`src/rtl/mem_cmd_sequencer_if.sv`:
```
// rtl/mem_cmd_sequencer_if.sv - producer, completion and memory-port bundle for mem_cmd_sequencer
interface mem_cmd_sequencer_if #(
    parameter int ADDR_WIDTH = 4,
    parameter int DATA_WIDTH = 32,
    parameter int DEPTH      = 4
);
    localparam int COUNT_WIDTH = $clog2(DEPTH + 1);

    logic                   req_valid;
    logic                   req_ready;
    logic                   req_wr;
    logic [ADDR_WIDTH-1:0]  req_addr;
    logic [DATA_WIDTH-1:0]  req_wdata;

    logic                   rsp_valid;
    logic                   rsp_is_wr;
    logic                   rsp_err;
    logic [DATA_WIDTH-1:0]  rsp_rdata;

    logic [COUNT_WIDTH-1:0] count;

    logic                   mem_wr;
    logic                   mem_rd;
    logic [ADDR_WIDTH-1:0]  mem_addr;
    logic [DATA_WIDTH-1:0]  mem_wdata;
    logic [DATA_WIDTH-1:0]  mem_rdata;
    logic                   mem_response;

    modport slave (
        input  req_valid, req_wr, req_addr, req_wdata, mem_rdata, mem_response,
        output req_ready, rsp_valid, rsp_is_wr, rsp_err, rsp_rdata, count,
               mem_wr, mem_rd, mem_addr, mem_wdata
    );

    modport master (
        output req_valid, req_wr, req_addr, req_wdata, mem_rdata, mem_response,
        input  req_ready, rsp_valid, rsp_is_wr, rsp_err, rsp_rdata, count,
               mem_wr, mem_rd, mem_addr, mem_wdata
    );
endinterface

```
`src/rtl/mem_cmd_sequencer.sv`:
```
// rtl/mem_cmd_sequencer.sv - command FIFO that issues one memory op at a time with per-command timeout
module mem_cmd_sequencer #(
    parameter int ADDR_WIDTH = 4,
    parameter int DATA_WIDTH = 32,
    parameter int DEPTH      = 4,
    parameter int TIMEOUT    = 15
) (
    input  logic              clk,
    input  logic              reset,
    mem_cmd_sequencer_if.slave bus
);
    localparam int PTR_WIDTH   = $clog2(DEPTH);
    localparam int COUNT_WIDTH = $clog2(DEPTH + 1);
    localparam int TCNT_WIDTH  = $clog2(TIMEOUT + 1);

    typedef enum logic [1:0] {IDLE, ISSUE, WAIT} state_t;
    state_t state, state_next;

    logic                   fifo_wr    [DEPTH];
    logic [ADDR_WIDTH-1:0]  fifo_addr  [DEPTH];
    logic [DATA_WIDTH-1:0]  fifo_wdata [DEPTH];
    logic [PTR_WIDTH-1:0]   wr_ptr;
    logic [PTR_WIDTH-1:0]   rd_ptr;
    logic [COUNT_WIDTH-1:0] occupancy;
    logic [TCNT_WIDTH-1:0]  tcnt;

    logic                   full;
    logic                   push;
    logic                   done;
    logic                   resp_ok;
    logic                   head_wr;
    logic [ADDR_WIDTH-1:0]  head_addr;
    logic [DATA_WIDTH-1:0]  head_wdata;

    logic                   rsp_valid_q;
    logic                   rsp_is_wr_q;
    logic                   rsp_err_q;
    logic [DATA_WIDTH-1:0]  rsp_rdata_q;

    assign full       = (occupancy == COUNT_WIDTH'(DEPTH));
    assign push       = bus.req_valid && !full;
    assign resp_ok    = (state == WAIT) && bus.mem_response;
    assign done       = (state == WAIT) && (bus.mem_response || tcnt == TCNT_WIDTH'(TIMEOUT));
    assign head_wr    = fifo_wr[rd_ptr];
    assign head_addr  = fifo_addr[rd_ptr];
    assign head_wdata = fifo_wdata[rd_ptr];

    assign bus.req_ready = !full;
    assign bus.count     = occupancy;
    assign bus.rsp_valid = rsp_valid_q;
    assign bus.rsp_is_wr = rsp_is_wr_q;
    assign bus.rsp_err   = rsp_err_q;
    assign bus.rsp_rdata = rsp_rdata_q;

    always_ff @(posedge clk) begin
        if (push) begin
            fifo_wr[wr_ptr]    <= bus.req_wr;
            fifo_addr[wr_ptr]  <= bus.req_addr;
            fifo_wdata[wr_ptr] <= bus.req_wdata;
        end
    end

    // The head stays counted until its completion, so pop coincides with done.
    always_ff @(posedge clk or negedge reset) begin
        if (!reset) begin
            wr_ptr    <= '0;
            rd_ptr    <= '0;
            occupancy <= '0;
        end else begin
            if (push) wr_ptr <= wr_ptr + PTR_WIDTH'(1);
            if (done) rd_ptr <= rd_ptr + PTR_WIDTH'(1);
            case ({push, done})
                2'b10:   occupancy <= occupancy + COUNT_WIDTH'(1);
                2'b01:   occupancy <= occupancy - COUNT_WIDTH'(1);
                default: occupancy <= occupancy;
            endcase
        end
    end

    always_ff @(posedge clk or negedge reset) begin
        if (!reset) state <= IDLE;
        else        state <= state_next;
    end

    always_comb begin
        state_next = state;
        case (state)
            IDLE:    if (occupancy != '0) state_next = ISSUE;
            ISSUE:   state_next = WAIT;
            WAIT:    if (done) state_next = IDLE;
            default: state_next = IDLE;
        endcase
    end

    always_comb begin
        bus.mem_wr    = 1'b0;
        bus.mem_rd    = 1'b0;
        bus.mem_addr  = '0;
        bus.mem_wdata = '0;
        case (state)
            ISSUE: begin
                bus.mem_wr    = head_wr;
                bus.mem_rd    = !head_wr;
                bus.mem_addr  = head_addr;
                bus.mem_wdata = head_wdata;
            end
            WAIT: begin
                bus.mem_addr  = head_addr;
                bus.mem_wdata = head_wdata;
            end
            default: ;
        endcase
    end

    // Counter is 0 during ISSUE and 1 in the first WAIT cycle, so WAIT lasts at most TIMEOUT cycles.
    always_ff @(posedge clk or negedge reset) begin
        if (!reset)              tcnt <= '0;
        else if (state == IDLE)  tcnt <= '0;
        else                     tcnt <= tcnt + TCNT_WIDTH'(1);
    end

    always_ff @(posedge clk or negedge reset) begin
        if (!reset) begin
            rsp_valid_q <= 1'b0;
            rsp_is_wr_q <= 1'b0;
            rsp_err_q   <= 1'b0;
            rsp_rdata_q <= '0;
        end else begin
            rsp_valid_q <= done;
            rsp_is_wr_q <= done && head_wr;
            rsp_err_q   <= done && !bus.mem_response;
            rsp_rdata_q <= (resp_ok && !head_wr) ? bus.mem_rdata : '0;
        end
    end
endmodule

```
`src/flat_wrapper.sv`:
```
// flat-port wrapper written by rule: the top's interface ports become plain ports
module mem_cmd_sequencer_flat 
#(
    parameter int ADDR_WIDTH = 4,
    parameter int DATA_WIDTH = 32,
    parameter int DEPTH      = 4,
    parameter int TIMEOUT    = 15
)
  (clk, reset, bus_req_valid, bus_req_wr, bus_req_addr, bus_req_wdata, bus_mem_rdata, bus_mem_response, bus_req_ready, bus_rsp_valid, bus_rsp_is_wr, bus_rsp_err, bus_rsp_rdata, bus_count, bus_mem_wr, bus_mem_rd, bus_mem_addr, bus_mem_wdata);
  mem_cmd_sequencer_if #(.ADDR_WIDTH(ADDR_WIDTH), .DATA_WIDTH(DATA_WIDTH), .DEPTH(DEPTH)) bus_i ();
  input  logic clk;
  input  logic reset;
  input wire logic [$bits(bus_i.req_valid)-1:0] bus_req_valid;
  input wire logic [$bits(bus_i.req_wr)-1:0] bus_req_wr;
  input wire logic [$bits(bus_i.req_addr)-1:0] bus_req_addr;
  input wire logic [$bits(bus_i.req_wdata)-1:0] bus_req_wdata;
  input wire logic [$bits(bus_i.mem_rdata)-1:0] bus_mem_rdata;
  input wire logic [$bits(bus_i.mem_response)-1:0] bus_mem_response;
  output wire logic [$bits(bus_i.req_ready)-1:0] bus_req_ready;
  output wire logic [$bits(bus_i.rsp_valid)-1:0] bus_rsp_valid;
  output wire logic [$bits(bus_i.rsp_is_wr)-1:0] bus_rsp_is_wr;
  output wire logic [$bits(bus_i.rsp_err)-1:0] bus_rsp_err;
  output wire logic [$bits(bus_i.rsp_rdata)-1:0] bus_rsp_rdata;
  output wire logic [$bits(bus_i.count)-1:0] bus_count;
  output wire logic [$bits(bus_i.mem_wr)-1:0] bus_mem_wr;
  output wire logic [$bits(bus_i.mem_rd)-1:0] bus_mem_rd;
  output wire logic [$bits(bus_i.mem_addr)-1:0] bus_mem_addr;
  output wire logic [$bits(bus_i.mem_wdata)-1:0] bus_mem_wdata;
  assign bus_i.req_valid = bus_req_valid;
  assign bus_i.req_wr = bus_req_wr;
  assign bus_i.req_addr = bus_req_addr;
  assign bus_i.req_wdata = bus_req_wdata;
  assign bus_i.mem_rdata = bus_mem_rdata;
  assign bus_i.mem_response = bus_mem_response;
  assign bus_req_ready = bus_i.req_ready;
  assign bus_rsp_valid = bus_i.rsp_valid;
  assign bus_rsp_is_wr = bus_i.rsp_is_wr;
  assign bus_rsp_err = bus_i.rsp_err;
  assign bus_rsp_rdata = bus_i.rsp_rdata;
  assign bus_count = bus_i.count;
  assign bus_mem_wr = bus_i.mem_wr;
  assign bus_mem_rd = bus_i.mem_rd;
  assign bus_mem_addr = bus_i.mem_addr;
  assign bus_mem_wdata = bus_i.mem_wdata;
  mem_cmd_sequencer #(.ADDR_WIDTH(ADDR_WIDTH), .DATA_WIDTH(DATA_WIDTH), .DEPTH(DEPTH), .TIMEOUT(TIMEOUT)) u_core (.clk(clk), .reset(reset), .bus(bus_i));
endmodule
```
`config.mk`:
```
export PLATFORM = asap7
export DESIGN_NAME = mem_cmd_sequencer_flat
export DESIGN_NICKNAME = d
export VERILOG_FILES = /design/src/rtl/mem_cmd_sequencer_if.sv /design/src/rtl/mem_cmd_sequencer.sv /design/src/flat_wrapper.sv
export SDC_FILE = /design/constraint.sdc
export NUM_CORES = 1
export LEC_CHECK = 0
export BUFFER_PORTS_ARGS = -buffer_cell BUFx2_ASAP7_75t_R
export CORE_ASPECT_RATIO = 0.7
export CORE_MARGIN = 2
export CORE_UTILIZATION = 35
export CORNER = TC
export DETAILED_ROUTE_END_ITERATION = 10
export PLACE_DENSITY = 0.6
export SLEW_MARGIN = 30
export SYNTH_ARGS = -nofsm -noshare
export SYNTH_HDL_FRONTEND = slang
export SYNTH_SLANG_ARGS = --single-unit
```
`constraint.sdc`:
```
# times in ps, capacitances in fF
create_clock -name clk -period 470 [get_ports clk]
set_input_delay 47 -clock clk [delete_from_list [all_inputs] [get_ports clk]]
set_output_delay 47 -clock clk [all_outputs]
set_load 1 [all_outputs]
```
Yosys cells after proc, flatten, opt, wreduce, memory -nomap -nowiden
Memory sizes are Yosys's and may differ from the RTL's.
Index checks and enable logic that the tools add are counted.
{ "word_totals": {"register_bits": 48, "latch_bits": 0, "mem_bits_rw": 148, "romBits": 0, "in_bits": 73, "mem_count": 3} }
{ "classes": {"addsub": 5, "mul": 0, "div": 0, "order_cmp": 0, "eq_ne": 8, "shift": 0, "n_mux": 12, "bitwise": 0, "reduce_logical": 15} }
{ "mem_list": {"columns": ["name", "words", "word_bits", "read_ports", "rd_clocked_by_memory_dff", "write_ports", "line", "source"], "rows": [
  ["u_core.fifo_wdata", 4, 32, 1, 0, 1, "mem_cmd_sequencer.sv:21", "logic [DATA_WIDTH-1:0] fifo_wdata [DEPTH];"],
  ["u_core.fifo_addr", 4, 4, 1, 0, 1, "mem_cmd_sequencer.sv:20", "logic [ADDR_WIDTH-1:0] fifo_addr [DEPTH];"],
  ["u_core.fifo_wr", 4, 1, 1, 0, 1, "mem_cmd_sequencer.sv:19", "logic fifo_wr [DEPTH];"]
]} }
{ "ops": {"columns": ["op", "count"], "rows": [
  ["$mux 32", 2],
  ["$mux 4", 2],
  ["$logic_and 1x1->1", 6],
  ["$pmux 2 s3", 1],
  ["$pmux 3 s2", 1],
  ["$add 2x1->2 const B", 2],
  ["$add 4x1->4 const B", 1],
  ["$eq 2x1->1 const B", 2],
  ["$eq 2x2->1 const B", 2],
  ["$eq 4x4->1 const B", 1],
  ["$mux 1", 4],
  ["$mux 2", 2],
  ["$ne 2x1->1 const B", 2],
  ["$add 3x1->3 const B", 1],
  ["$eq 3x3->1 const B", 1],
  ["$logic_not 1->1", 3],
  ["$reduce_bool 3->1", 1],
  ["$sub 3x1->3 const B", 1],
  ["$logic_not 2->1", 1],
  ["$reduce_and 2->1", 1],
  ["$reduce_bool 2->1", 1],
  ["$reduce_or 2->1", 1],
  ["$logic_or 1x1->1", 1]
]} }

Longest topological paths before layout
Gate-level depths: netlist of the first run.
{ "logic_depth": {"ltp_word": 5, "ltp_mapped": 7, "mapped_depth_nobuf": 5} }

Worst setup path before layout of the first run
Ideal clock, no wire load.
{ "synth_path": {"path_kind": "register to register", "startpoint": "register u_core.tcnt[0]", "endpoint": "register u_core.occupancy[2], in the netlist u_core.bus.count[2]", "setup_time_ps": 27.7, "arrival_ps": 243.1, "required_ps": 442.3, "setup_slack_ps": 199.2, "stages_incl_launch_ff": 6, "synth_period_minus_slack_ps": 270.8, "cell_sequence": "DFFASRHQNx1 > OR3x1 > OR4x2 > NAND2x2 > AO32x1 > XNOR2x1"} }
{ "synth_via": {"elab_chain_len": 5, "elab_cells_between_ends": 7, "cone_classes": "eq/ne: 3; mux: 1; reduce/logical: 3"} }
{ "synth_lines": {"columns": ["element", "line", "source"], "rows": [
  ["from (decl)", "mem_cmd_sequencer.sv:25", "logic [TCNT_WIDTH-1:0] tcnt;"],
  ["from (signal assigned)", "mem_cmd_sequencer.sv:119", "else tcnt <= tcnt + TCNT_WIDTH'(1);"],
  ["$eq 4x4->1 *", "mem_cmd_sequencer.sv:43", "assign done = (state == WAIT) && (bus.mem_response || tcnt == TCNT_WIDTH'(TIMEOUT));"],
  ["$logic_or 1x1->1 *", "mem_cmd_sequencer.sv:43", null],
  ["$logic_and 1x1->1 *", "mem_cmd_sequencer.sv:43", null],
  ["net u_core.done", "mem_cmd_sequencer.sv:29", "logic done;"],
  ["$eq 2x1->1 / $eq 2x2->1 (equally long branches)", "mem_cmd_sequencer.sv:72", "case ({push, done})"],
  ["$pmux 3 s2 / $reduce_bool 2->1 (equally long branches)", null, null],
  ["to (signal assigned)", "mem_cmd_sequencer.sv:73", "2'b10: occupancy <= occupancy + COUNT_WIDTH'(1);"],
  ["to (signal assigned)", "mem_cmd_sequencer.sv:74", "2'b01: occupancy <= occupancy - COUNT_WIDTH'(1);"],
  ["to (signal assigned)", "mem_cmd_sequencer.sv:75", "default: occupancy <= occupancy;"],
  ["to (decl)", "mem_cmd_sequencer.sv:24", "logic [COUNT_WIDTH-1:0] occupancy;"]
]} }
Mark *: on every way through the listed nets, which the timed path passes. The rest lies on a longest branch.
A chain may end at the register's enable or synchronous reset.

Worst setup path in the final report of the first run
{ "layout_path": {"startpoint": "register u_core.rd_ptr[0]", "endpoint": "output bus_mem_wdata[11]"} }
{ "layout_via": {"elab_chain_len": 2} }
{ "layout_lines": {"columns": ["element", "line", "source"], "rows": [
  ["from (decl)", "mem_cmd_sequencer.sv:23", "logic [PTR_WIDTH-1:0] rd_ptr;"],
  ["from (signal assigned)", "mem_cmd_sequencer.sv:71", "if (done) rd_ptr <= rd_ptr + PTR_WIDTH'(1);"],
  ["$mem_v2 4x32", null, null],
  ["$mux 32", "mem_cmd_sequencer.sv:100", "case (state)"],
  ["to (decl)", "flat_wrapper.sv:28", "output wire logic [$bits(bus_i.mem_wdata)-1:0] bus_mem_wdata;"]
]} }
Every way passes these cells.

==> summary.md, run 1 <==
| Metric | Value |
|---|---|
| Outcome | finished, final reports clean |
| Top Ports | 150 |
| # rows | 57 |
| Worst-Skew Late Latency | about 79 ps |
| Cell family with most CP delay | buffers and inverters |
| Clock group share of total power | between 10% and 20% |
| Gr usage total | under 10% |
| Clock Skews | around 6 ps |
| Sw Share | 33.0% |
| YS warnings | 1 |
| Synth Register Bits | 196 |
| Tcrit/Tclk final | 90.6% |
| Sequential cell fraction of total power | 37.0% |
| Cell count along the critical path | 7 |
| # Max-Cap Violations | 0 |
| Synth cell types | 24 |
| Leading register cell type out of synthesis | DFFHQNx1 |
| Filler instances | between 1,500 and 2,000 |
| Die X | 26.5 um |
| Worst Tran Pin Value | between 150 and 200 ps |
| Core Area | ~340 um^2 |
| Setup crit start kind | flip-flop |
| Cell mode on critical path | BUFx16f |
| Minimum clock period after layout | between 400 and 500 ps |
| Total Wirelength | 2.67 mm |
| GRT overflow | 0 |
| Leakage power | 0.126 uW |
| Commonest non-fill, non-tap cell in the layout | BUFx2 |
| Post-DP Area | ~140 um^2 |
| DR vias | 8,459 |
| Setup TNS | 0 ps |
| Largest net degree at the start of global routing | 77 |
| H-tree depth | 4 |
| Iter 0 DRT Violations | 247 |
| Syn Inst Count | approximately 940 |
| Sequential share of the synthesized area | about half |
| First-pass GRT wire length | 4.08 mm |
| Element type at the critical path end | output port |
| Antenna cells | 0 |
| P per Cell Area | about 18,000 nW/um^2 |
| Postcts setup bufs | 0 |
| Die Y | 19.7 um |
| Vias per Instance | between 6 and 7 |
| Multi-input gate area | between 50 and 60 um^2 |
| Synth Area per Inst | about 0.13 um^2 |
| Slowest cell on crit path | DFFASRHQNx1 |
| Hold path cells | 3 |
| Worst rel slew slack | about two fifths |
| Clk sinks | ~200 |
| Fraction of layout cells with a size suffix above 1 | 40.5% |
| Final instance area | 153 um^2 |
| TritonCTS clock tree | built |
| Area growth, synth to finish | 23.1% |
| Clock root cell | BUFx8 |
| GPL Wtd Cong | approximately 0.52 |
| Crit path cell chain | BUFx3 > BUFx16f > BUFx16f > NAND2x1 > OA211x2 > OA21x2 > BUFx2 |
| Psw | 892 uW |
| Vias in the first global route | 7,697 |
| Class of the worst hold path | in2reg |
| Drt wl/cell | roughly 2.0 um |
| Count of final setup violators | 0 |
| Routed Antenna Nets | 0 |
| Worst R2R Path Depth | 6 |
| DRC | 0 |
| Post-synthesis cell area | 124 um^2 |
| Total CTS buffers | 17 |
| IO Port Bufs | 149 |
| Most frequent cells in the layout | BUFx2, AO21x1, DFFHQNx1, INVx1, NOR2x1 |
| Final core occ | about 44% |
| WS Path Type | reg2out |
| RSZ-0062 raised after global routing | no |
| CP Data Required Time | 423 ps |
| Power Internal | ~1800 uW |
| Critical path buffers and inverters | 4 |
| CP max FO | 33 |
| Fraction of registers with async set/reset | between 20% and 30% |
| Final Max Tran Viols | 0 |
| Final hold vios | 0 |
| Nets | ~1,300 |
| DPL Wire Length | between 1.5 and 2 mm |
| Peak VDD IR | roughly 5.5 mV |
| CTS clock-pin slew for the worst setup and hold paths | roughly 15 ps |
| Peak Freq | approximately 2.3 GHz |
| Max Root-Sink Buffers | 2 |
| Worst EP arrival | roughly 380 ps |
| Initial Utilization | between 30% and 40% |
| Pre-CTS setup slack | 115 ps |
| CP peak stage delay | 89 ps |
| Register area | slightly above 60 um^2 |
| Gate power share | 43.4% |
| Full die area | between 500 and 600 um^2 |
| Final Worst Setup Slack | 44.3 ps |
| Pre-antenna DRT Iters | 3 |
==> final cells by class <==
cell class,instances,area share [%]
sequential,196,40.2
multi-input combinational,559,34.5
timing repair buffer,255,13.0
clock buffer,23,4.44
inverter,120,3.44
tap,114,2.18
tie,48,1.38
clock inverter,9,0.888
==> metal layers <==
metal | track usage, % | up-vias | wire length, um
M1 | - | 3475 | -
M2 | 14.1 | 4494 | 1160
M3 | 11.4 | 360 | 1180
M4 | 2.32 | 130 | 170
M5 | 2.39 | 0 | 150
M6 | 0 | 0 | 0
M7 | 0 | - | 0
==> logic make-up (layout without fill, tap and decap cells) <==
family | count (synthesis) | in the layout | synth area share [%]
AO/OA/AOI/OAI | 269 | 269 | 21.3
XOR/XNOR | 9 | 9 | 1.18
buffers and inverters | 183 | 407 | 8.06
flip-flops | 196 | 196 | 49.5
other | 1 | 48 | 0.0353
AND/OR/NAND/NOR | 281 | 281 | 20.0
==> worst paths after layout <==
check	from	end	slack [ps]
max	u_core.rd_ptr[0]	bus_mem_wdata[11]	44
min	bus_mem_rdata[27]	u_core.bus.rsp_rdata[27]	4
max reg2reg	u_core.bus.count[1]	u_core.fifo_wdata[3][31]	117
min reg2reg	u_core.fifo_wdata[3][21]	u_core.fifo_wdata[3][21]	65
max in group asynchronous	reset	u_core.tcnt[1]	394
min in group asynchronous	reset	u_core.bus.rsp_rdata[22]	11
==> worst min-delay path, delay by kind of cell <==
family        cells  cell delay [ps]
buf+inv           2               33
simple gates      1               18
==> power groups by stage <==
stage          Sequential (uW)  Clock [uW]  Combinational [uW]
6_report                  1000         530                1170
5_1_grt                   1010         554                1250
4_1_cts                   1000         539                1170
3_5_place_dp              1020           0                1150
3_3_place_gp              1020           0                1150
2_1_floorplan              998           0                 959
==> sequential cells by signal, indices dropped and copies added (netlist names) <==
| signal | cells |
|---|---|
| u_core.fifo_wdata | 128 |
| u_core.bus.rsp_rdata | 32 |
| u_core.fifo_addr | 16 |
| u_core.fifo_wr | 4 |
| u_core.tcnt | 4 |
| u_core.bus.count | 3 |
| u_core.rd_ptr | 2 |
| u_core.state | 2 |
| u_core.wr_ptr | 2 |
| u_core.bus.rsp_err | 1 |
| u_core.bus.rsp_is_wr | 1 |
| u_core.bus.rsp_valid | 1 |
==> stage by stage <==
stage                     std cells  total power, uW  hold WS (ps)
after floorplan                 986             1960          25.8
after global placement         1198             2160          63.5
after detailed placement       1198             2170          64.0
after CTS                      1311             2710         0.202
after global routing           1324             2810        -0.198
final                          1324             2700          3.60
==> what timing repair did <==
item	in CTS	in global routing
hold buffers	81	7
endpoints found under the hold margin	143	15
gates resized for setup	0	0
==> synthesized netlist by cell type (7+ instances only) <==
cell         count  area share, %
BUFx3           10           0.71
DFFHQNx1       148             35
OA21x2          42            3.5
AO21x1         150             11
INVx1          120            4.2
AND2x2          76            5.4
DFFASRHQNx1     48             15
NOR2x1         109            7.7
BUFx2           53            3.1
AND3x1           7           0.49
OA211x2         73            6.9
NAND2x1         80            5.6
Power figures use the tool's default switching activity.
==> inputs of run 2 (changes only) <==
==> constraint.sdc (replaced) <==
# times in ps, capacitances in fF
create_clock -name clk -period 470 [get_ports clk]
set_input_delay 94 -clock clk [delete_from_list [all_inputs] [get_ports clk]]
set_output_delay 94 -clock clk [all_outputs]
set_load 1 [all_outputs]
==> run 2 against run 1 <==
  * Sequential cell count stayed put
  * Final area decreased by 4.9%
  * Register-to-register slack worse by 9.9 ps
  * First-iteration DRC count down 41%
==> summary.md, run 2 (same netlist as run 1, synthesis figures left out) <==
| Metric | Value |
|---|---|
| Worst-Skew Late Latency | 80 ps (was 79 ps) |
| RSZ-0062 raised after global routing | no (unchanged) |
| Largest net degree at the start of global routing | 81 (was 77) |
| Psw | 880 uW (was 892 uW) |
| Setup crit start kind | flip-flop (unchanged) |
| Count of final setup violators | 0 (unchanged) |
| Routed Antenna Nets | 0 (unchanged) |
| Drt wl/cell | 2.11 um (was 2.02 um) |
| Antenna cells | 0 (unchanged) |
| Worst rel slew slack | 47.7% (was 40.9%) |
| CP Data Required Time | 376 ps (was 423 ps) |
| Register area | 61.4 um^2 (unchanged) |
| Final Worst Setup Slack | 13.0 ps (was 44.3 ps) |
| DRC | 0 (unchanged) |
| Sequential cell fraction of total power | 38.0% (was 37.0%) |
| Reg2reg end | u_core.bus.rsp_rdata[19] (was u_core.fifo_wdata[3][31]) |
| Post-Place Cells | 1,200 (was 1,198) |
| Vias per Instance | 6.61 (was 6.39) |
| Total CTS buffers | 17 (unchanged) |
| P per Cell Area | 18,100 nW/um^2 (was 17,700 nW/um^2) |
| Worst R2R Path Depth | 7 (was 6) |
| Crit path cell chain | BUFx3 > BUFx6f > NAND2x1 > OA211x2 > OA21x2 > BUFx2 (was BUFx3 > BUFx16f > BUFx16f > NAND2x1 > OA211x2 > OA21x2 > BUFx2) |
| CP peak stage delay | 75 ps (was 89 ps) |
| Clock Skews | 6.18 ps (was 6.03 ps) |
| Nets | 1,185 (was 1,270) |
| Element type at the critical path end | output port (unchanged) |
| Filler instances | 1,768 (was 1,745) |
| H-tree depth | 4 (unchanged) |
| Hold buffers post-CTS | 0 (was 81) |
| Area growth, synth to finish | 17.0% (was 23.1%) |
| CTS clock-pin slew for the worst setup and hold paths | 15 ps (about the same) |
| Worst EP arrival | 363 ps (was 379 ps) |
| DR vias | 8,185 (was 8,459) |
| Flop2flop setup slack | 107 ps (was 117 ps) |
| Multi-input gate area | 52.6 um^2 (about the same) |
| Setup TNS | 0 ps (unchanged) |
| WS Path Type | reg2out (unchanged) |
| Tcrit/Tclk final | 97.2% (was 90.6%) |
| Power Internal | 1750 uW (was 1810 uW) |
| DPL Wire Length | 1.73 mm (was 1.74 mm) |
| TritonCTS clock tree | built (unchanged) |
| Top Ports | 150 (unchanged) |
| Slowest cell on crit path | DFFASRHQNx1 (unchanged) |
| Outcome | finished, final reports clean (unchanged) |
| Peak VDD IR | 4.48 mV (was 5.46 mV) |
| Die X | 26.5 um (unchanged) |
| Largest register FFs | 128 (unchanged) |
| Worst Tran Pin Value | 167 ps (was 189 ps) |
| Gr usage total | 6.08% (was 6.15%) |
| Final hold vios | 0 (unchanged) |
| Final Max Tran Viols | 0 (unchanged) |
| Vias in the first global route | 7,321 (was 7,697) |
| Iter 0 DRT Violations | 146 (was 247) |
| Minimum clock period after layout | 457 ps (was 426 ps) |
| Die Y | 19.7 um (unchanged) |
| Leakage power | 0.118 uW (was 0.126 uW) |
| Core Area | 345 um^2 (unchanged) |
| GPL Wtd Cong | 0.530 (was 0.522) |
| Max Root-Sink Buffers | 2 (unchanged) |
| IO Port Bufs | 149 (unchanged) |
| Full die area | 523 um^2 (unchanged) |
| GRT overflow | 0 (unchanged) |
| Gate power share | 43.9% (was 43.4%) |
| Non-Filler Instances | 1,239 (was 1,324) |
| Pre-antenna DRT Iters | 4 (was 3) |
| First-pass GRT wire length | 4.01 mm (was 4.08 mm) |
| Most frequent cells in the layout | BUFx2, AO21x1, DFFHQNx1, INVx1, NOR2x1 (unchanged) |
| Worst reg2reg startpoint | u_core.rd_ptr[1] (was u_core.bus.count[1]) |
| Clk sinks | 196 (unchanged) |
| Initial Utilization | 35.9% (unchanged) |
| # Max-Cap Violations | 0 (unchanged) |
| Cell family with most CP delay | buffers and inverters (unchanged) |
| Total Wirelength | 2.62 mm (was 2.67 mm) |
| Sw Share | 33.5% (was 33.0%) |
| Clock root cell | BUFx8 (unchanged) |
| Reg with most FFs | u_core.fifo_wdata (unchanged) |
| Peak Freq | 2.19 GHz (was 2.35 GHz) |
| Fraction of layout cells with a size suffix above 1 | 36.1% (was 40.5%) |
| Commonest non-fill, non-tap cell in the layout | BUFx2 (unchanged) |
| Critical path buffers and inverters | 3 (was 4) |
| # rows | 57 (unchanged) |
| Class of the worst hold path | in2async (was in2reg) |
| Pre-CTS setup slack | 81.8 ps (was 115 ps) |
| CP max FO | 66 (was 33) |
| Clock group share of total power | 18.1% (was 19.6%) |
## run 2: cell count changes in the layout (fill, tap and decap cells not counted), sizes merged
cell,change
BUF,-85
## run 2: area by class of cell
type,instances,area share [%]
multi-input combinational,559,36.3
timing repair buffer,170,9.12
clock buffer,23,4.05
inverter,120,3.62
tie,48,1.45
sequential,196,42.3
tap,114,2.29
clock inverter,9,0.894
## run 2: how the worst max path moves through the flow
stage | cells after the start | endpoint | from
floorplan | 6 | bus_mem_addr[0] | u_core.rd_ptr[0]
global placement | 5 | u_core.bus.rsp_rdata[13] | u_core.rd_ptr[1]
detailed placement | 5 | u_core.bus.rsp_rdata[19] | u_core.rd_ptr[1]
CTS | 6 | bus_mem_rd | u_core.rd_ptr[1]
global route | 6 | bus_mem_rd | u_core.rd_ptr[1]
finish | 6 | bus_mem_wdata[18] | u_core.rd_ptr[0]
## run 2: per-stage QoR
step / hold slack, ps / cell area, um^2 / total power, uW / utilization (%)
floorplan: 63.3 / 126 / 1960 / -
global placement: 64.6 / 137 / 2170 / 39.7
detailed placement: 64.5 / 137 / 2170 / 39.7
CTS: 23.8 / 144 / 2650 / 41.8
global route: 19.5 / 145 / 2740 / 42.1
finish: 23.5 / 145 / 2630 / 42.1
## run 2: repair_timing
item                       4_1_cts  5_1_grt
hold endpoints to repair         0        0
setup buffers                    0        3
gates resized for setup          0        1
setup endpoints to repair        0       12
## run 2: layer usage
layer  wire length, um  GRT usage (%)  vias to the layer above  part of all wire [%]
M7                   0              0                        -                     0
M5                 173           2.78                        0                   6.6
M6                   0              0                        0                     0
M1                   -              -                     3303                     -
M2                1130           14.0                     4385                    43
M4                 166           2.18                      135                   6.3
M3                1150           11.0                      362                    44
## run 2: power by group through the flow
| stage | Clock (uW) | Sequential, uW | Combinational (uW) |
|---|---|---|---|
| 3_5_place_dp | 0 | 1010 | 1150 |
| 6_report | 475 | 999 | 1150 |
| 5_1_grt | 497 | 1010 | 1230 |
| 2_1_floorplan | 0 | 998 | 959 |
| 4_1_cts | 484 | 1000 | 1160 |
| 3_3_place_gp | 0 | 1010 | 1150 |
==> inputs of run 3 (changes only) <==
- BUFFER_PORTS_ARGS: -buffer_cell BUFx2_ASAP7_75t_R -> default
- DONT_BUFFER_PORTS: default -> 1
- PLACE_DENSITY: 0.6 -> 0.56
==> run 3 against run 2 <==
  * Sequential cell count is the same
  * Clock power is 3% higher
  * Non-clock buffer count is 152 lower
  * Sequential power barely moved
  * Die area is the same
  * Via count fell by 8.1%
  * Core utilization decreased by 3.0 points
  * Fmax grew 5.2%
  * Combinational power down 10%
  * Clock-buffer cell count decreased by 4
  * Final area fell by 7.1%
  * Critical path type unchanged
  * Critical endpoint is now bus_mem_wdata[20]
==> summary.md, run 3 (same netlist as run 1, synthesis figures left out) <==
| Metric | Value |
|---|---|
| Cts repair resizes | 0 (unchanged) |
| DRC | 0 (unchanged) |
| Final core occ | 39.1% (was 42.1%) |
| Grt peak-use layer | M2 (unchanged) |
| Die Y | 19.7 um (unchanged) |
| Filler instances | 1,622 (was 1,768) |
| Max Root-Sink Buffers | 2 (unchanged) |
| Final Max Tran Viols | 0 (unchanged) |
| WS Path Type | reg2out (unchanged) |
| Outcome | finished, final reports clean (unchanged) |
| CTS clock-pin slew for the worst setup and hold paths | 18 ps (was 15 ps) |
| Iter 0 DRT Violations | 177 (was 146) |
| Element type at the critical path end | output port (unchanged) |
| Hold path cells | 1 |
| Die X | 26.5 um (unchanged) |
| Total Wirelength | 2.55 mm (was 2.62 mm) |
| Worst R2R Path Depth | 6 (was 7) |
| Worst rel slew slack | 45.2% (was 47.7%) |
| Tcrit/Tclk final | 92.5% (was 97.2%) |
| Vias per Instance | 6.92 (was 6.61) |
| Count of final setup violators | 0 (unchanged) |
| Routed Antenna Nets | 0 (unchanged) |
| H-tree depth | 4 (unchanged) |
| Most frequent cells in the layout | AO21x1, DFFHQNx1, INVx1, NOR2x1, NAND2x1 (was BUFx2, AO21x1, DFFHQNx1, INVx1, NOR2x1) |
| # Max-Cap Violations | 0 (unchanged) |
| Final hold slack | 6.75 ps (was 23.5 ps) |
| Class of the worst hold path | in2reg (was in2async) |
| Fraction of layout cells with a size suffix above 1 | 26.0% (was 36.1%) |
| Nets | 1,033 (was 1,185) |
| Core Area | 345 um^2 (unchanged) |
| M2 usage | 13.3% (was 14.0%) |
| Total CTS buffers | 17 (unchanged) |
| Pre-antenna DRT Iters | 4 (unchanged) |
| Final instance area | 135 um^2 (was 145 um^2) |
| Worst Hold Path EP | u_core.bus.rsp_err |
| Peak VDD IR | 5.43 mV (was 4.48 mV) |
| Reg with most FFs | u_core.fifo_wdata (unchanged) |
| IO Port Bufs | 0 (was 149) |
| Top Ports | 150 (unchanged) |
| Vias in the first global route | 6,699 (was 7,321) |
| Post-DP Area | 126 um^2 (was 137 um^2) |
| Gr usage total | 5.88% (was 6.08%) |
| Commonest non-fill, non-tap cell in the layout | AO21x1 (was BUFx2) |
| DR vias | 7,520 (was 8,185) |
| Hold Path Origin | bus_mem_response |
| P per Cell Area | 18,700 nW/um^2 (was 18,100 nW/um^2) |
| Setup TNS | 0 ps (unchanged) |
| Largest net degree at the start of global routing | 57 (was 81) |
| RSZ-0062 raised after global routing | no (unchanged) |
| Global routing usage on M3 | 10.4% (was 11.0%) |
| CP Data Required Time | 376 ps (about the same) |
| Postcts setup bufs | 0 (unchanged) |
| DPL Wire Length | 1.72 mm (was 1.73 mm) |
| Reg2reg end | u_core.fifo_wdata[2][16] (was u_core.bus.rsp_rdata[19]) |
| Initial Utilization | 35.9% (unchanged) |
| Leakage power | 0.105 uW (was 0.118 uW) |
| GRT overflow | 0 (unchanged) |
| GPL Wtd Cong | 0.527 (was 0.530) |
| Setup crit start kind | flip-flop (unchanged) |
| Worst reg2reg startpoint | u_core.bus.count[1] (was u_core.rd_ptr[1]) |
| Clk sinks | 196 (unchanged) |
| Worst Tran Pin Value | 175 ps (was 167 ps) |
| Minimum clock period after layout | 435 ps (was 457 ps) |
| Worst EP arrival | 341 ps (was 363 ps) |
| Full die area | 523 um^2 (unchanged) |
| Peak Freq | 2.30 GHz (was 2.19 GHz) |
| Largest register FFs | 128 (unchanged) |
| Area growth, synth to finish | 8.70% (was 17.0%) |
| Final hold vios | 0 (unchanged) |
| TritonCTS clock tree | built (unchanged) |
| Antenna cells | 0 (unchanged) |
| Drt wl/cell | 2.34 um (was 2.11 um) |
| Clock root cell | BUFx8 (unchanged) |
| Clock Skews | 7.52 ps (was 6.18 ps) |
| Global routing M4 resource utilization | 3.05% (was 2.18%) |
| Worst-Skew Late Latency | 82 ps (was 80 ps) |
| Flop2flop setup slack | 130 ps (was 107 ps) |
| Hold buffers post-CTS | 1 (was 0) |
| First-pass GRT wire length | 3.84 mm (was 4.01 mm) |
| CP max FO | 55 (was 66) |
| # rows | 57 (unchanged) |
[run 3: cell types whose count changed in the layout (fill, tap and decap cells not counted), moves of 2 or more]
cell	before	now
BUFx2	154	1
BUFx3	14	10
CKINVDCx5p33	2	4
INVx3	3	1
INVx4	0	4
[run 3: critical path, stage by stage, from the launching register on]
cell	delay, ps
DFFASRHQNx1	86
BUFx6f	41
NAND2x1	35
OA211x2	33
OA21x2	25
[run 3: area by class of cell]
cell class	count	area (um^2)	share of cell area, %
Tap cell	114	3.32	2.47
Clock buffer	19	5.60	4.15
Timing Repair Buffer	18	2.17	1.61
Tie cell	48	2.10	1.56
Multi-Input combinational cell	559	52.6	39.0
Sequential cell	196	61.4	45.5
Clock inverter	13	2.38	1.76
Inverter	120	5.25	3.89
[run 3: power by group]
part / internal (uW) / switching (uW)
combinational: 534 / 496
sequential: 852 / 147
clock: 268 / 219
[run 3: routing by layer]
layer | up-vias | share of wire [%] | routed length (um)
M5 | 0 | 6.0 | 152
M4 | 139 | 8.5 | 217
M3 | 345 | 43 | 1090
M2 | 4036 | 43 | 1080
M7 | - | 0 | 0
M6 | 0 | 0 | 0
M1 | 3000 | - | -
[run 3: metrics by stage]
step | power (uW) | worst slack (ps) | cells
floorplan | 1960 | 156 | 986
finish | 2520 | 35.4 | 1087
detailed placement | 2060 | 124 | 1052
global placement | 2050 | 127 | 1052
global route | 2620 | 26.7 | 1087
CTS | 2540 | 37.8 | 1085
[run 3: worst max path at each step]
stage	start	endpoint	slack [ps]	cells past startpoint
floorplan	u_core.rd_ptr[0]	bus_mem_addr[0]	156	6
global placement	u_core.rd_ptr[1]	bus_mem_rd	127	5
detailed placement	u_core.rd_ptr[1]	bus_mem_rd	124	5
CTS	u_core.rd_ptr[1]	bus_mem_rd	38	5
global route	u_core.rd_ptr[0]	bus_mem_wdata[20]	27	4
finish	u_core.rd_ptr[0]	bus_mem_wdata[20]	35	4
